### config.mk
export PLATFORM = asap7
export DESIGN_NAME = beu_clmul_flat
export DESIGN_NICKNAME = d
export VERILOG_FILES = /design/src/rtl/beu_clmul_pkg.sv /design/src/rtl/beu_clmul_if.sv /design/src/rtl/beu_clmul_step.sv /design/src/rtl/beu_clmul.sv /design/src/flat_wrapper.sv
export SDC_FILE = /design/constraint.sdc
export NUM_CORES = 1
export LEC_CHECK = 0
export ABC_AREA = 1
export BUFFER_PORTS_ARGS = -buffer_cell BUFx4_ASAP7_75t_R
export CAP_MARGIN = 20
export CORE_AREA = 1 1 22.5 22.7
export CORNER = TC
export CTS_CLUSTER_SIZE = 10
export DETAILED_ROUTE_END_ITERATION = 7
export DIE_AREA = 0 0 23.5 23.7
export GPL_TIMING_DRIVEN = 1
export PLACE_DENSITY = 0.82
export SYNTH_ARGS = -nofsm -noshare
export SYNTH_HDL_FRONTEND = slang
export SYNTH_HIERARCHICAL = 1
export SYNTH_MINIMUM_KEEP_SIZE = 0
export SYNTH_SLANG_ARGS = --single-unit
### constraint.sdc
# times in ps, capacitances in fF
create_clock -name s_clk_i -period 445 [get_ports s_clk_i]
set_input_delay 0 -clock s_clk_i [delete_from_list [all_inputs] [get_ports s_clk_i]]
set_output_delay 0 -clock s_clk_i [all_outputs]
set_load 2 [all_outputs]
### src/rtl/beu_clmul_pkg.sv
// Shared types and defaults for the carry-less multiply unit.
package beu_clmul_pkg;

    localparam int CLMUL_XLEN_DEF = 32;
    localparam int CLMUL_STEP_DEF = 4;

    typedef enum logic [1:0] {
        CLMUL_L = 2'd0,
        CLMUL_H = 2'd1,
        CLMUL_R = 2'd2
    } clmul_mode;

    typedef enum logic [1:0] {
        ST_IDLE = 2'd0,
        ST_BUSY = 2'd1,
        ST_DONE = 2'd2
    } clmul_state_e;

endpackage

### src/rtl/beu_clmul_if.sv
// Request/result handshake bundle between the execute stage and beu_clmul.
interface beu_clmul_if #(
    parameter int XLEN = 32
);
    logic            s_flush_i;
    logic            s_valid_i;
    logic            s_ready_o;
    logic [1:0]      s_mode_i;
    logic [XLEN-1:0] s_op1_i;
    logic [XLEN-1:0] s_op2_i;
    logic            s_valid_o;
    logic            s_ready_i;
    logic [XLEN-1:0] s_result_o;

    modport master (
        output s_flush_i, s_valid_i, s_mode_i, s_op1_i, s_op2_i, s_ready_i,
        input  s_ready_o, s_valid_o, s_result_o
    );

    modport slave (
        input  s_flush_i, s_valid_i, s_mode_i, s_op1_i, s_op2_i, s_ready_i,
        output s_ready_o, s_valid_o, s_result_o
    );
endinterface

### src/rtl/beu_clmul_step.sv
// One STEP-bit slice of carry-less multiplication: folds the low multiplier
// bits into the accumulator.
module clmul_step #(
    parameter int XLEN = 32,
    parameter int STEP = 4
) (
    input  logic [2*XLEN-1:0] acc_i,
    input  logic [2*XLEN-1:0] mcand_i,
    input  logic [STEP-1:0]   mplr_i,
    output logic [2*XLEN-1:0] acc_o
);

    always_comb begin
        acc_o = acc_i;
        for (int j = 0; j < STEP; j++) begin
            if (mplr_i[j]) begin
                acc_o = acc_o ^ (mcand_i << j);
            end
        end
    end

endmodule

### src/rtl/beu_clmul.sv
// Multi-cycle carry-less multiply (clmul/clmulh/clmulr) with early
// termination once the remaining multiplier bits are all zero.
module beu_clmul
    import beu_clmul_pkg::*;
#(
    parameter int XLEN = CLMUL_XLEN_DEF,
    parameter int STEP = CLMUL_STEP_DEF
) (
    input  logic       s_clk_i,
    input  logic       s_reset_i,
    beu_clmul_if.slave bus
);

    if (STEP < 1 || (XLEN % STEP) != 0) begin : g_bad_step
        $error("beu_clmul: STEP must be >= 1 and divide XLEN");
    end

    clmul_state_e    state_q, state_d;
    logic [2*XLEN-1:0] acc_q, acc_d;
    logic [2*XLEN-1:0] mcand_q, mcand_d;
    logic [XLEN-1:0] mplr_q, mplr_d;
    logic [1:0]      mode_q, mode_d;
    logic [2*XLEN-1:0] acc_step;
    logic [XLEN-1:0] mplr_shift;

    clmul_step #(
        .XLEN (XLEN),
        .STEP (STEP)
    ) u_step (
        .acc_i   (acc_q),
        .mcand_i (mcand_q),
        .mplr_i  (mplr_q[STEP-1:0]),
        .acc_o   (acc_step)
    );

    always_comb begin
        state_d    = state_q;
        acc_d      = acc_q;
        mcand_d    = mcand_q;
        mplr_d     = mplr_q;
        mode_d     = mode_q;
        mplr_shift = mplr_q >> STEP;

        unique case (state_q)
            ST_IDLE: begin
                if (bus.s_valid_i) begin
                    acc_d   = '0;
                    mcand_d = {{XLEN{1'b0}}, bus.s_op1_i};
                    mplr_d  = bus.s_op2_i;
                    mode_d  = bus.s_mode_i;
                    // Zero multiplier or reserved mode: nothing to accumulate.
                    if (bus.s_op2_i == '0 || bus.s_mode_i == 2'd3) begin
                        state_d = ST_DONE;
                    end else begin
                        state_d = ST_BUSY;
                    end
                end
            end
            ST_BUSY: begin
                acc_d   = acc_step;
                mcand_d = mcand_q << STEP;
                mplr_d  = mplr_shift;
                if (mplr_shift == '0) begin
                    state_d = ST_DONE;
                end
            end
            ST_DONE: begin
                if (bus.s_ready_i) begin
                    state_d = ST_IDLE;
                end
            end
            default: state_d = ST_IDLE;
        endcase

        if (bus.s_flush_i) begin
            state_d = ST_IDLE;
        end
    end

    always_ff @(posedge s_clk_i) begin
        if (s_reset_i) begin
            state_q <= ST_IDLE;
            acc_q   <= '0;
            mcand_q <= '0;
            mplr_q  <= '0;
            mode_q  <= 2'd0;
        end else begin
            state_q <= state_d;
            acc_q   <= acc_d;
            mcand_q <= mcand_d;
            mplr_q  <= mplr_d;
            mode_q  <= mode_d;
        end
    end

    assign bus.s_ready_o = (state_q == ST_IDLE);
    assign bus.s_valid_o = (state_q == ST_DONE);

    always_comb begin
        bus.s_result_o = '0;
        if (state_q == ST_DONE) begin
            unique case (mode_q)
                CLMUL_L: bus.s_result_o = acc_q[XLEN-1:0];
                CLMUL_H: bus.s_result_o = acc_q[2*XLEN-1:XLEN];
                CLMUL_R: bus.s_result_o = acc_q[2*XLEN-2:XLEN-1];
                default: bus.s_result_o = '0;
            endcase
        end
    end

endmodule

### src/flat_wrapper.sv
// flat-port wrapper written by rule: the top's interface ports become plain ports
module beu_clmul_flat import beu_clmul_pkg::*;
#(
    parameter int XLEN = CLMUL_XLEN_DEF,
    parameter int STEP = CLMUL_STEP_DEF
)
  (s_clk_i, s_reset_i, bus_s_flush_i, bus_s_valid_i, bus_s_mode_i, bus_s_op1_i, bus_s_op2_i, bus_s_ready_i, bus_s_ready_o, bus_s_valid_o, bus_s_result_o);
  beu_clmul_if #(.XLEN(XLEN)) bus_i ();
  input  logic s_clk_i;
  input  logic s_reset_i;
  input wire logic [$bits(bus_i.s_flush_i)-1:0] bus_s_flush_i;
  input wire logic [$bits(bus_i.s_valid_i)-1:0] bus_s_valid_i;
  input wire logic [$bits(bus_i.s_mode_i)-1:0] bus_s_mode_i;
  input wire logic [$bits(bus_i.s_op1_i)-1:0] bus_s_op1_i;
  input wire logic [$bits(bus_i.s_op2_i)-1:0] bus_s_op2_i;
  input wire logic [$bits(bus_i.s_ready_i)-1:0] bus_s_ready_i;
  output wire logic [$bits(bus_i.s_ready_o)-1:0] bus_s_ready_o;
  output wire logic [$bits(bus_i.s_valid_o)-1:0] bus_s_valid_o;
  output wire logic [$bits(bus_i.s_result_o)-1:0] bus_s_result_o;
  assign bus_i.s_flush_i = bus_s_flush_i;
  assign bus_i.s_valid_i = bus_s_valid_i;
  assign bus_i.s_mode_i = bus_s_mode_i;
  assign bus_i.s_op1_i = bus_s_op1_i;
  assign bus_i.s_op2_i = bus_s_op2_i;
  assign bus_i.s_ready_i = bus_s_ready_i;
  assign bus_s_ready_o = bus_i.s_ready_o;
  assign bus_s_valid_o = bus_i.s_valid_o;
  assign bus_s_result_o = bus_i.s_result_o;
  beu_clmul #(.XLEN(XLEN), .STEP(STEP)) u_core (.s_clk_i(s_clk_i), .s_reset_i(s_reset_i), .bus(bus_i));
endmodule
==> Yosys cells after proc, flatten, opt, wreduce, memory -nomap -nowiden <==
Index checks and enable logic that the tools add are counted.
{ "classes": {"n_bitwise": 4, "mux": 17, "eq_ne": 8, "reduce_logical": 10} }
{ "ops": {"columns": ["cell", "n"], "rows": [
  ["64-bit two-way mux", 6],
  ["64-bit case mux with 2 select lines", 2],
  ["64-bit XOR", 4],
  ["32-bit case mux with 3 select lines", 1],
  ["32-bit logical NOT", 2],
  ["32-bit two-way mux", 2],
  ["32-bit case mux with 2 select lines", 1],
  ["2-bit two-way mux", 4],
  ["2-bit == test, second input constant", 3],
  ["2-bit case mux with 3 select lines", 1],
  ["2-bit by 1-bit == test with 1-bit output, second input constant", 2],
  ["2-bit logical NOT", 2],
  ["2-bit != test, second input constant", 2],
  ["2-bit AND reduction", 2],
  ["3-bit AND reduction", 1],
  ["2-bit by 1-bit != test with 1-bit output, second input constant", 1],
  ["2-bit nonzero test", 1],
  ["2-bit OR reduction", 1],
  ["1-bit logical OR", 1]
]} }
{ "word_totals": {"output_inout_bits": 34, "inputBits": 71, "regBits": 164, "word_cells": 44} }

==> Longest topological paths before layout <==
Gate-level depths: netlist of the first run.
{ "depth": {"depth_word": 9, "ltp_mapped": 10, "ltp_nobuf": 8} }

==> Modules after synthesis <==
The synthesis of the first run kept the hierarchy.
{ "modules_own_cells": {"columns": ["mod", "seq_area_each_um2", "cells_each", "n_inst", "area_each_um2"], "rows": [
  ["clmul_step", 0.000, 1076, 1, 129.164],
  ["beu_clmul", 47.822, 1001, 1, 120.708]
]} }

==> Worst setup path before layout of the first run <==
Ideal clock, no wire load.
{ "synth_path": {"path_kind": "flip-flop to flip-flop", "from": "reg u_core.mplr_q[2]", "to": "reg u_core.acc_q[63]", "stages_incl_launch_ff": 11, "synth_period_minus_slack_ps": 273.7, "setup_slack_ps": 171.3, "arrival_ps": 256.5, "path_buffers": 2, "setup_ps": 17.2, "required_ps": 427.8, "path_cell_list": "DFFHQNx1 > INVx1 > BUFx12f > BUFx12f > NAND2x2 > XNOR2x2 > NAND2x1 > AOI21x1 > NOR2x2 > AO32x1 > AND2x2"} }
{ "synth_between": {"elab_chain_len": 4} }
{ "synth_rtl": {"columns": ["item", "line_no", "source"], "rows": [
  ["from (decl)", "beu_clmul.sv:21", "logic [XLEN-1:0] mplr_q, mplr_d;"],
  ["from (signal assigned)", "beu_clmul.sv:91", "mplr_q <= mplr_d;"],
  ["64-bit two-way mux *", "beu_clmul_step.sv:16", "if (mplr_i[j]) begin"],
  ["64-bit XOR", "beu_clmul_step.sv:17", "acc_o = acc_o ^ (mcand_i << j);"],
  ["64-bit two-way mux *", "beu_clmul_step.sv:16", null],
  ["named net u_core.acc_step[63]", "beu_clmul.sv:23", "logic [2*XLEN-1:0] acc_step;"],
  ["64-bit case mux with 2 select lines *", "beu_clmul.sv:44", "unique case (state_q)"],
  ["to (signal assigned)", "beu_clmul.sv:83", "acc_q <= '0;"],
  ["to (signal assigned)", "beu_clmul.sv:89", "acc_q <= acc_d;"],
  ["to (decl)", "beu_clmul.sv:19", "logic [2*XLEN-1:0] acc_q, acc_d;"]
]} }
The timed path passes the listed nets; every way through them passes the cells marked *.
A chain may end at the register's enable or synchronous reset.

==> Final worst setup path of the first run <==
{ "layout_path": {"from": "reg u_core.mode_q[1]", "to": "out bus_s_result_o[11]"} }
{ "layout_between": {"elab_chain_len": 3, "word_cells_on_any_way": 5, "classes_between": "eq/ne (2); mux (2); reduce/logical (1)"} }
{ "layout_rtl": {"columns": ["item", "line_no", "source"], "rows": [
  ["from (decl)", "beu_clmul.sv:22", "logic [1:0] mode_q, mode_d;"],
  ["from (signal assigned)", "beu_clmul.sv:92", "mode_q <= mode_d;"],
  ["2-bit == test, or another cell as far along", "beu_clmul.sv:102", "unique case (mode_q)"],
  ["32-bit case mux with 3 select lines *", "beu_clmul.sv:102", null],
  ["32-bit two-way mux *", "beu_clmul.sv:101", "if (state_q == ST_DONE) begin"],
  ["to (decl)", "flat_wrapper.sv:19", "output wire logic [$bits(bus_i.s_result_o)-1:0] bus_s_result_o;"]
]} }
Mark *: on every way between the ends. The rest lies on a longest branch, timed or not.

==> metrics.txt, run 1 <==
outcome=complete, no violations; fin nets=2,343; first-pass GRT wire length=8110 µm; TritonCTS Buffers=17; vias in the first global route=16,800; # diodes=0; # Post-CTS Setup Buffers=0; Async SR Flop Fraction=0; Synth Area per Inst=0.120 µm²; ranking of synthesized cells by area=DFFHQNx1, NAND2x1, NAND2x2; Final Hold Slack=4.35 ps; fraction of layout cells with a size suffix above 1=0.412; Finish-stage setup viols=0; Tightest Pin Transition=307 ps; largest net degree at the start of global routing=124; CP arrival=405 ps; Netlist cell types=27; DRT antenna net count=0; Area growth syn-to-layout=9.93%; CTS resizes=0; Setup crit start kind=register; Syn Inst Count=2,077; P per Cell Area=4980 mW/mm²; die height=23.7 µm; io pins=105; maximum clock rate=2470 MHz; Final TNS setup=0 ps; Critical Path Fanout Max=32; mapped cell area=250 µm²; Final period util=0.909; smallest setup slack after layout=40.5 ps; Syn. warnings=34; Placement Rows=80; DR WL/cell=2.08 µm; TritonRoute pass-1 iters=4; worst skew pair latency=82 ps; Primary FF master, synth=DFFHQNx1; RSZ-0062 raised after global routing=false; CORE AREA=463 µm²; CP delay by family, top=simple AND/OR/NAND/NOR gates; pre-CTS worst setup slack=102 ps; total congestion overflow=0; Hold Vio Cnt, Final=0; GR Layer Usage M2=0.245; Post-Layout Inst Area=275 µm²; CP Capture Type=output pin; max_cap viols=0; most common cell after layout, fill and taps aside=NAND2x1; # H-tree levels=4; Initial DRC Count=346; Placed Cells=2,253; sequential share of the synthesized area=0.191; hold buffer count at cts=160; crit-path cells=INVx1, NOR2x1, AO22x1, AO21x1, AND2x2, BUFx4; Final Power=1.37 mW; skew final=7.90 ps; DIE WIDTH=23.5 µm; Leak=275 nW; Synth Net Count=2,148; CP Class=reg2out; leading area contributor after synthesis=DFFHQNx1; Period minus WS final=405 ps; vias=17,200; Port Buffers=104; Final Util=0.593; HP Class=in2reg; post-placement cell area=255 µm²; final max-slew violation count=0; critical path's largest stage delay=88 ps; Global Route M3 Usage=0.244; flops & latches, synth=164; commonest cells after routing, fill and taps aside=NAND2x1, INVx1, AND2x2; gpl congestion=0.600; Post-Route WL=5090 µm; GR M4 Demand/Resource=0.0258; Total GRT Usage=0.111; Synth top area share=0.191; Post-DP HPWL=3660 µm; buffers from clock root to sink, at most=2; DRC viols=0; WP data required=445 ps; CTS tree=built; Most Crowded Layer GR=M2; Die Footprint=557 µm²; Finished Layout Cells=2,445; slowest CP cell=NOR2x1; clock tree sinks=164; root buffer cell=BUFx8; Max IR drop VDD=3460 µV; vias per inst=7.05; max_slew headroom=0.0413; Buf/Inv on CP=2; initial core utilization=0.540; Clk pin slew, worst setup/hold paths=15 ps
cell type report:
cell class / instances / area, µm²
fillers: 2196 / 188
repair buffers: 288 / 25.3
clock buffers: 26 / 7.10
inverters: 267 / 11.9
flip-flops and latches: 164 / 47.8
multi-input cells: 1534 / 177
well taps: 160 / 4.67
clock inverters: 6 / 0.467
per-layer routing:
metal | routed length [µm] | up-vias | share of wire
M7 | 0 | - | 0
M6 | 3 | 0 | 0.00059
M5 | 96 | 2 | 0.019
M4 | 438 | 86 | 0.086
M3 | 2700 | 870 | 0.53
M2 | 1850 | 9509 | 0.36
M1 | - | 6778 | -
power by group:
group | internal (mW) | total (mW) | switching, mW
Clock | 0.341 | 0.537 | 0.196
Combinational | 0.143 | 0.349 | 0.205
Sequential | 0.462 | 0.482 | 0.0200
state kept, by name (all words and copies together), names as in the netlist:
name	flops
u_core/acc_q	64
u_core/mcand_q	64
u_core/mplr_q	32
u_core/mode_q	2
u_core/state_q	2
worst paths after layout:
path                                                       from                              end  slack, ps  cells past startpoint
worst max-delay path              u_core/mode_q[1]$_SDFFE_PP0P_               bus_s_result_o[11]         40                      6
worst min-delay path                              bus_s_ready_i   u_core/state_q[1]$_SDFFE_PP0P_          4                      7
worst max register to register   u_core/state_q[1]$_SDFFE_PP0P_  u_core/mcand_q[33]$_SDFFE_PP0P_         85                      4
worst min register to register  u_core/mcand_q[63]$_SDFFE_PP0P_  u_core/mcand_q[63]$_SDFFE_PP0P_         81                      3
cells in the mapped netlist (all sizes together) (32+ instances only):
cell    instances
XOR2          187
BUF           112
NAND2         518
OA211          56
XNOR2          63
AO21           85
AND2          198
INV           267
AOI21         126
NOR2          148
AO22           32
AO32          104
DFFHQN        164
worst reg2reg max path: cells and delay by family, from the launching register on:
kind	cells	stage delay (ps)
AOI/OAI and AO/OA	2	200
DFF	1	84
buffers and inverters	1	42
and+or+nand+nor	1	23
kinds of logic after synthesis:
kind of cell,Yosys count,share of synthesized area
xor+xnor,250,0.168
simple gates,871,0.358
flops,164,0.191
compound gates,413,0.184
buf+inv,379,0.0983
(Power assumes the default switching activity.)
==> run 2: changes to the inputs <==
--- a/config.mk
+++ b/config.mk
@@ -12,2 +12,3 @@
 export CORNER = TC
+export CTS_BUF_LIST = BUFx4_ASAP7_75t_R
 export CTS_CLUSTER_SIZE = 10
--- a/constraint.sdc
+++ b/constraint.sdc
@@ -4,2 +4,2 @@
 set_output_delay 0 -clock s_clk_i [all_outputs]
-set_load 2 [all_outputs]
+set_load 10 [all_outputs]
==> metrics.txt, run 2 (synthesis gave the netlist of run 1 again) <==
Period minus WS final=420 ps; CTS tree=built; Post-Layout Inst Area=270 µm²; CTS resizes=0; DR WL/cell=2.09 µm; Clk pin slew, worst setup/hold paths=28 ps; first-pass GRT wire length=8150 µm; CP delay by family, top=simple AND/OR/NAND/NOR gates; vias per inst=7.07; vias in the first global route=16,800; Port Buffers=104; Initial DRC Count=309; gpl congestion=0.578; initial core utilization=0.540; final max-slew violation count=27; WP data required=445 ps; number of fill cells in the layout=2,351; area occupied by multi-input gates=177 µm²; commonest cells after routing, fill and taps aside=NAND2x1, INVx1, AND2x2; max_cap viols=0; most common cell after layout, fill and taps aside=NAND2x1; Total GRT Usage=0.112; post-placement cell area=255 µm²; outcome=complete, but fails checks; crit-path cells=INVx1, NOR2x1, AO22x1, AO21x1, AND2x2, BUFx4; # H-tree levels=4; RSZ-0062 raised after global routing=false; slowest CP cell=NOR2x1; DRC viols=0; DIE WIDTH=23.5 µm; CORE AREA=463 µm²; Critical Path Fanout Max=32; fraction of layout cells with a size suffix above 1=0.413; fin nets=2,346; TritonCTS Buffers=17; HP Class=in2reg; die height=23.7 µm; Tightest Pin Transition=335 ps; Post-Route WL=5130 µm; critical path's largest stage delay=90 ps; largest net degree at the start of global routing=179; Post-DP HPWL=3650 µm; Buf/Inv on CP=2; vias=17,300; total congestion overflow=0; Hold Vio Cnt, Final=0; P per Cell Area=4020 mW/mm²; Final Util=0.584; M2 Wirelength=1810 µm; hold buffer count at cts=164; failing checks=slew limit; Final TNS setup=0 ps; io pins=105; worst skew pair latency=82 ps; Area growth syn-to-layout=8.17%; TritonRoute pass-1 iters=4; Placement Rows=80; root buffer cell=BUFx4; clock tree sinks=164; buffers from clock root to sink, at most=2; Final period util=0.944; Reg area=47.8 µm²; max_slew headroom=-0.0463; M3 wire len=2760 µm; biggest regs=u_core/acc_q (64), u_core/mcand_q (64), u_core/mplr_q (32); # Post-CTS Setup Buffers=0; Leak=267 nW; Die Footprint=557 µm²; CP arrival=420 ps; Final Power=1.09 mW; Max IR drop VDD=1880 µV; CP Capture Type=output pin; M4 WL=464 µm; Setup crit start kind=register; DRT antenna net count=0; # diodes=0; Finish-stage setup viols=0; maximum clock rate=2380 MHz; skew final=6.86 ps; CP Class=reg2out
## run 2: changes by cell type in the layout (fill, tap and decap cells not counted)
cell     change
BUFx4f       -1
INVx2        +3
BUFx8        -1
BUFx3        -1
BUFx24       -3
BUFx16f     -16
INVx3        +1
BUFx10       +2
INVx4        +3
BUFx4       +18
BUFx6f       -3
INVx5        +1
## run 2: stage by stage
step	hold WS, ps	cells	setup slack (ps)
final	8.10	2448	25.1
after global routing	0.743	2448	8.99
after CTS	0.372	2447	26.7
after detailed placement	33.7	2251	105
after global placement	33.8	2251	110
after floorplan	10.8	2077	171
## run 2: tightest hold or removal path, cell delays in order
cell and delay, ps:
BUFx2 15, BUFx4 24, BUFx2 18, AO21x1 19, OA211x2 30
## run 2: metal layers
layer / part of all wire / GRT usage / vias up
M2: 0.35 / 0.240 / 9476
M4: 0.091 / 0.0263 / 89
M6: 0 / 0 / 0
M7: 0 / 0 / -
M5: 0.018 / 0.0218 / 0
M3: 0.54 / 0.250 / 956
M1: - / - / 6775
## run 2: layout make-up
type	count	share of cell area
multi-input cells	1534	0.657
flip-flops and latches	164	0.177
repair buffers	291	0.0943
inverters	267	0.0439
well taps	160	0.0173
clock buffers	18	0.00680
clock inverters	14	0.00399
## run 2: worst paths after layout
kind	start	endpoint	slack, ps	cells after the start
worst min register to register	u_core/mcand_q[63]$_SDFFE_PP0P_	u_core/mcand_q[63]$_SDFFE_PP0P_	81	3
worst max register to register	u_core/state_q[1]$_SDFFE_PP0P_	u_core/acc_q[21]$_SDFFE_PP0P_	66	4
worst max-delay path	u_core/mode_q[1]$_SDFFE_PP0P_	bus_s_result_o[18]	25	6
worst min-delay path	bus_s_op1_i[8]	u_core/mcand_q[8]$_SDFFE_PP0P_	8	5
## run 2: where the power goes
part	internal, mW	total [mW]	switching (mW)	leakage, nW
clock	0.0855	0.259	0.173	3.33
sequential	0.456	0.476	0.0199	36.5
combinational	0.144	0.351	0.207	228
==> run 3: changes to the inputs <==
- CORE_AREA: 1 1 22.5 22.7 -> 1 1 23.1 23.3
- DIE_AREA: 0 0 23.5 23.7 -> 0 0 24.1 24.3
- PLACE_DENSITY: 0.82 -> 0.79
==> metrics.txt, run 3 (synthesis gave the netlist of run 1 again) <==
Die Footprint=586 µm²; Initial DRC Count=354; M2 Wirelength=1870 µm; die height=24.3 µm; DRC viols=0; Placement Rows=82; Hold Vio Cnt, Final=0; commonest cells after routing, fill and taps aside=NAND2x1, INVx1, BUFx2; CP Capture Type=output pin; root buffer cell=BUFx4; Max IR drop VDD=1970 µV; CP delay by family, top=buffers and inverters; gpl congestion=0.568; worst skew pair latency=87 ps; # diodes=0; RSZ-0062 raised after global routing=false; TritonRoute pass-1 iters=4; final max-slew violation count=0; Critical Path Fanout Max=28; io pins=105; DRT antenna net count=0; Finish-stage setup viols=0; Final Hold Slack=9.33 ps; Area growth syn-to-layout=10.3%; Post-DP HPWL=3640 µm; critical path's largest stage delay=70 ps; Final period util=0.913; vias per inst=7.00; Setup crit start kind=register; Total GRT Usage=0.110; buffers from clock root to sink, at most=2; Placed Cells=2,256; CORE AREA=488 µm²; most common cell after layout, fill and taps aside=NAND2x1; clock tree sinks=164; Clk pin slew, worst setup/hold paths=31 ps; largest net degree at the start of global routing=137; total congestion overflow=0; fraction of layout cells with a size suffix above 1=0.427; vias=17,600; biggest regs=u_core/acc_q (64), u_core/mcand_q (64), u_core/mplr_q (32); max_slew headroom=0.190; M3 wire len=2810 µm; first-pass GRT wire length=8330 µm; slowest CP cell=DFFHQNx1; Post-Route WL=5190 µm; Final TNS setup=0 ps; Tightest Pin Transition=259 ps; CP Class=reg2out; crit-path cells=INVx1, NOR2x2, AO22x1, AO21x1, AND2x2, BUFx4; CTS tree=built; initial core utilization=0.512; skew final=6.56 ps; vias in the first global route=17,500; CP arrival=406 ps; M4 WL=414 µm; Final Power=1.12 mW; Leak=272 nW; P per Cell Area=4070 mW/mm²; Final Util=0.565; Finished Layout Cells=2,508; WP data required=445 ps; DIE WIDTH=24.1 µm; HP Class=in2reg; maximum clock rate=2460 MHz; Buf/Inv on CP=2; DR WL/cell=2.07 µm; max_cap viols=0; outcome=complete, no violations; Port Buffers=104; TritonCTS Buffers=17; fin nets=2,402; # H-tree levels=4; Period minus WS final=406 ps
[run 3: final cells by class]
class                   instances  area (µm²)
fillers                      2360         212
multi-input cells            1534         178
flip-flops and latches        164        47.8
repair buffers                347        29.5
inverters                     267        11.9
well taps                     164        4.78
clock inverters                15        2.35
clock buffers                  17        1.74
[run 3: metal layers]
metal	track usage	part of all wire	vias to the layer above
M5	0.0204	0.018	4
M3	0.248	0.54	863
M4	0.0255	0.080	87
M2	0.235	0.36	9719
M6	0.000634	0.00058	4
M1	-	-	6888
M7	0.000574	0.00058	-
[run 3: worst reg2reg max path, delay by kind of cell (launching register included)]
kind	cells	stage delay [ps]
AOI/OAI and AO/OA	2	42
xor gates and xnor gates	1	34
buffers and inverters	2	125
DFF	1	70
and+or+nand+nor	4	71
[run 3: what timing repair did]
action	in CTS	in global routing
setup buffers	0	0
resized for setup	0	2
endpoints found under the setup margin	0	4
endpoints found under the hold margin	77	2
hold buffers	218	2
[run 3: stage by stage]
| step | cell area (µm²) | setup WS (ps) |
|---|---|---|
| after detailed placement | 255 | 103 |
| after global routing | 276 | 24.8 |
| after CTS | 275 | 12.1 |
| after floorplan | 250 | 171 |
| after global placement | 255 | 109 |
| final | 276 | 38.5 |
[run 3: where the power goes]
group | switching (mW) | leakage, nW | total [mW] | internal [mW]
registers | 0.0201 | 36.5 | 0.476 | 0.455
logic | 0.211 | 231 | 0.365 | 0.153
clock network | 0.192 | 3.87 | 0.281 | 0.0891
total | 0.424 | 272 | 1.12 | 0.698
[run 3: path summary, 6_finish.rpt]
kind              slack, ps                             from  depth (start not counted)                               to
hold reg to reg          80  u_core/mcand_q[63]$_SDFFE_PP0P_                          3  u_core/mcand_q[63]$_SDFFE_PP0P_
hold / removal            9                        s_reset_i                          7   u_core/state_q[1]$_SDFFE_PP0P_
setup / recovery         39    u_core/mode_q[1]$_SDFFE_PP0P_                          6               bus_s_result_o[31]
setup reg to reg         90    u_core/mplr_q[2]$_SDFFE_PP0P_                          9    u_core/acc_q[41]$_SDFFE_PP0P_
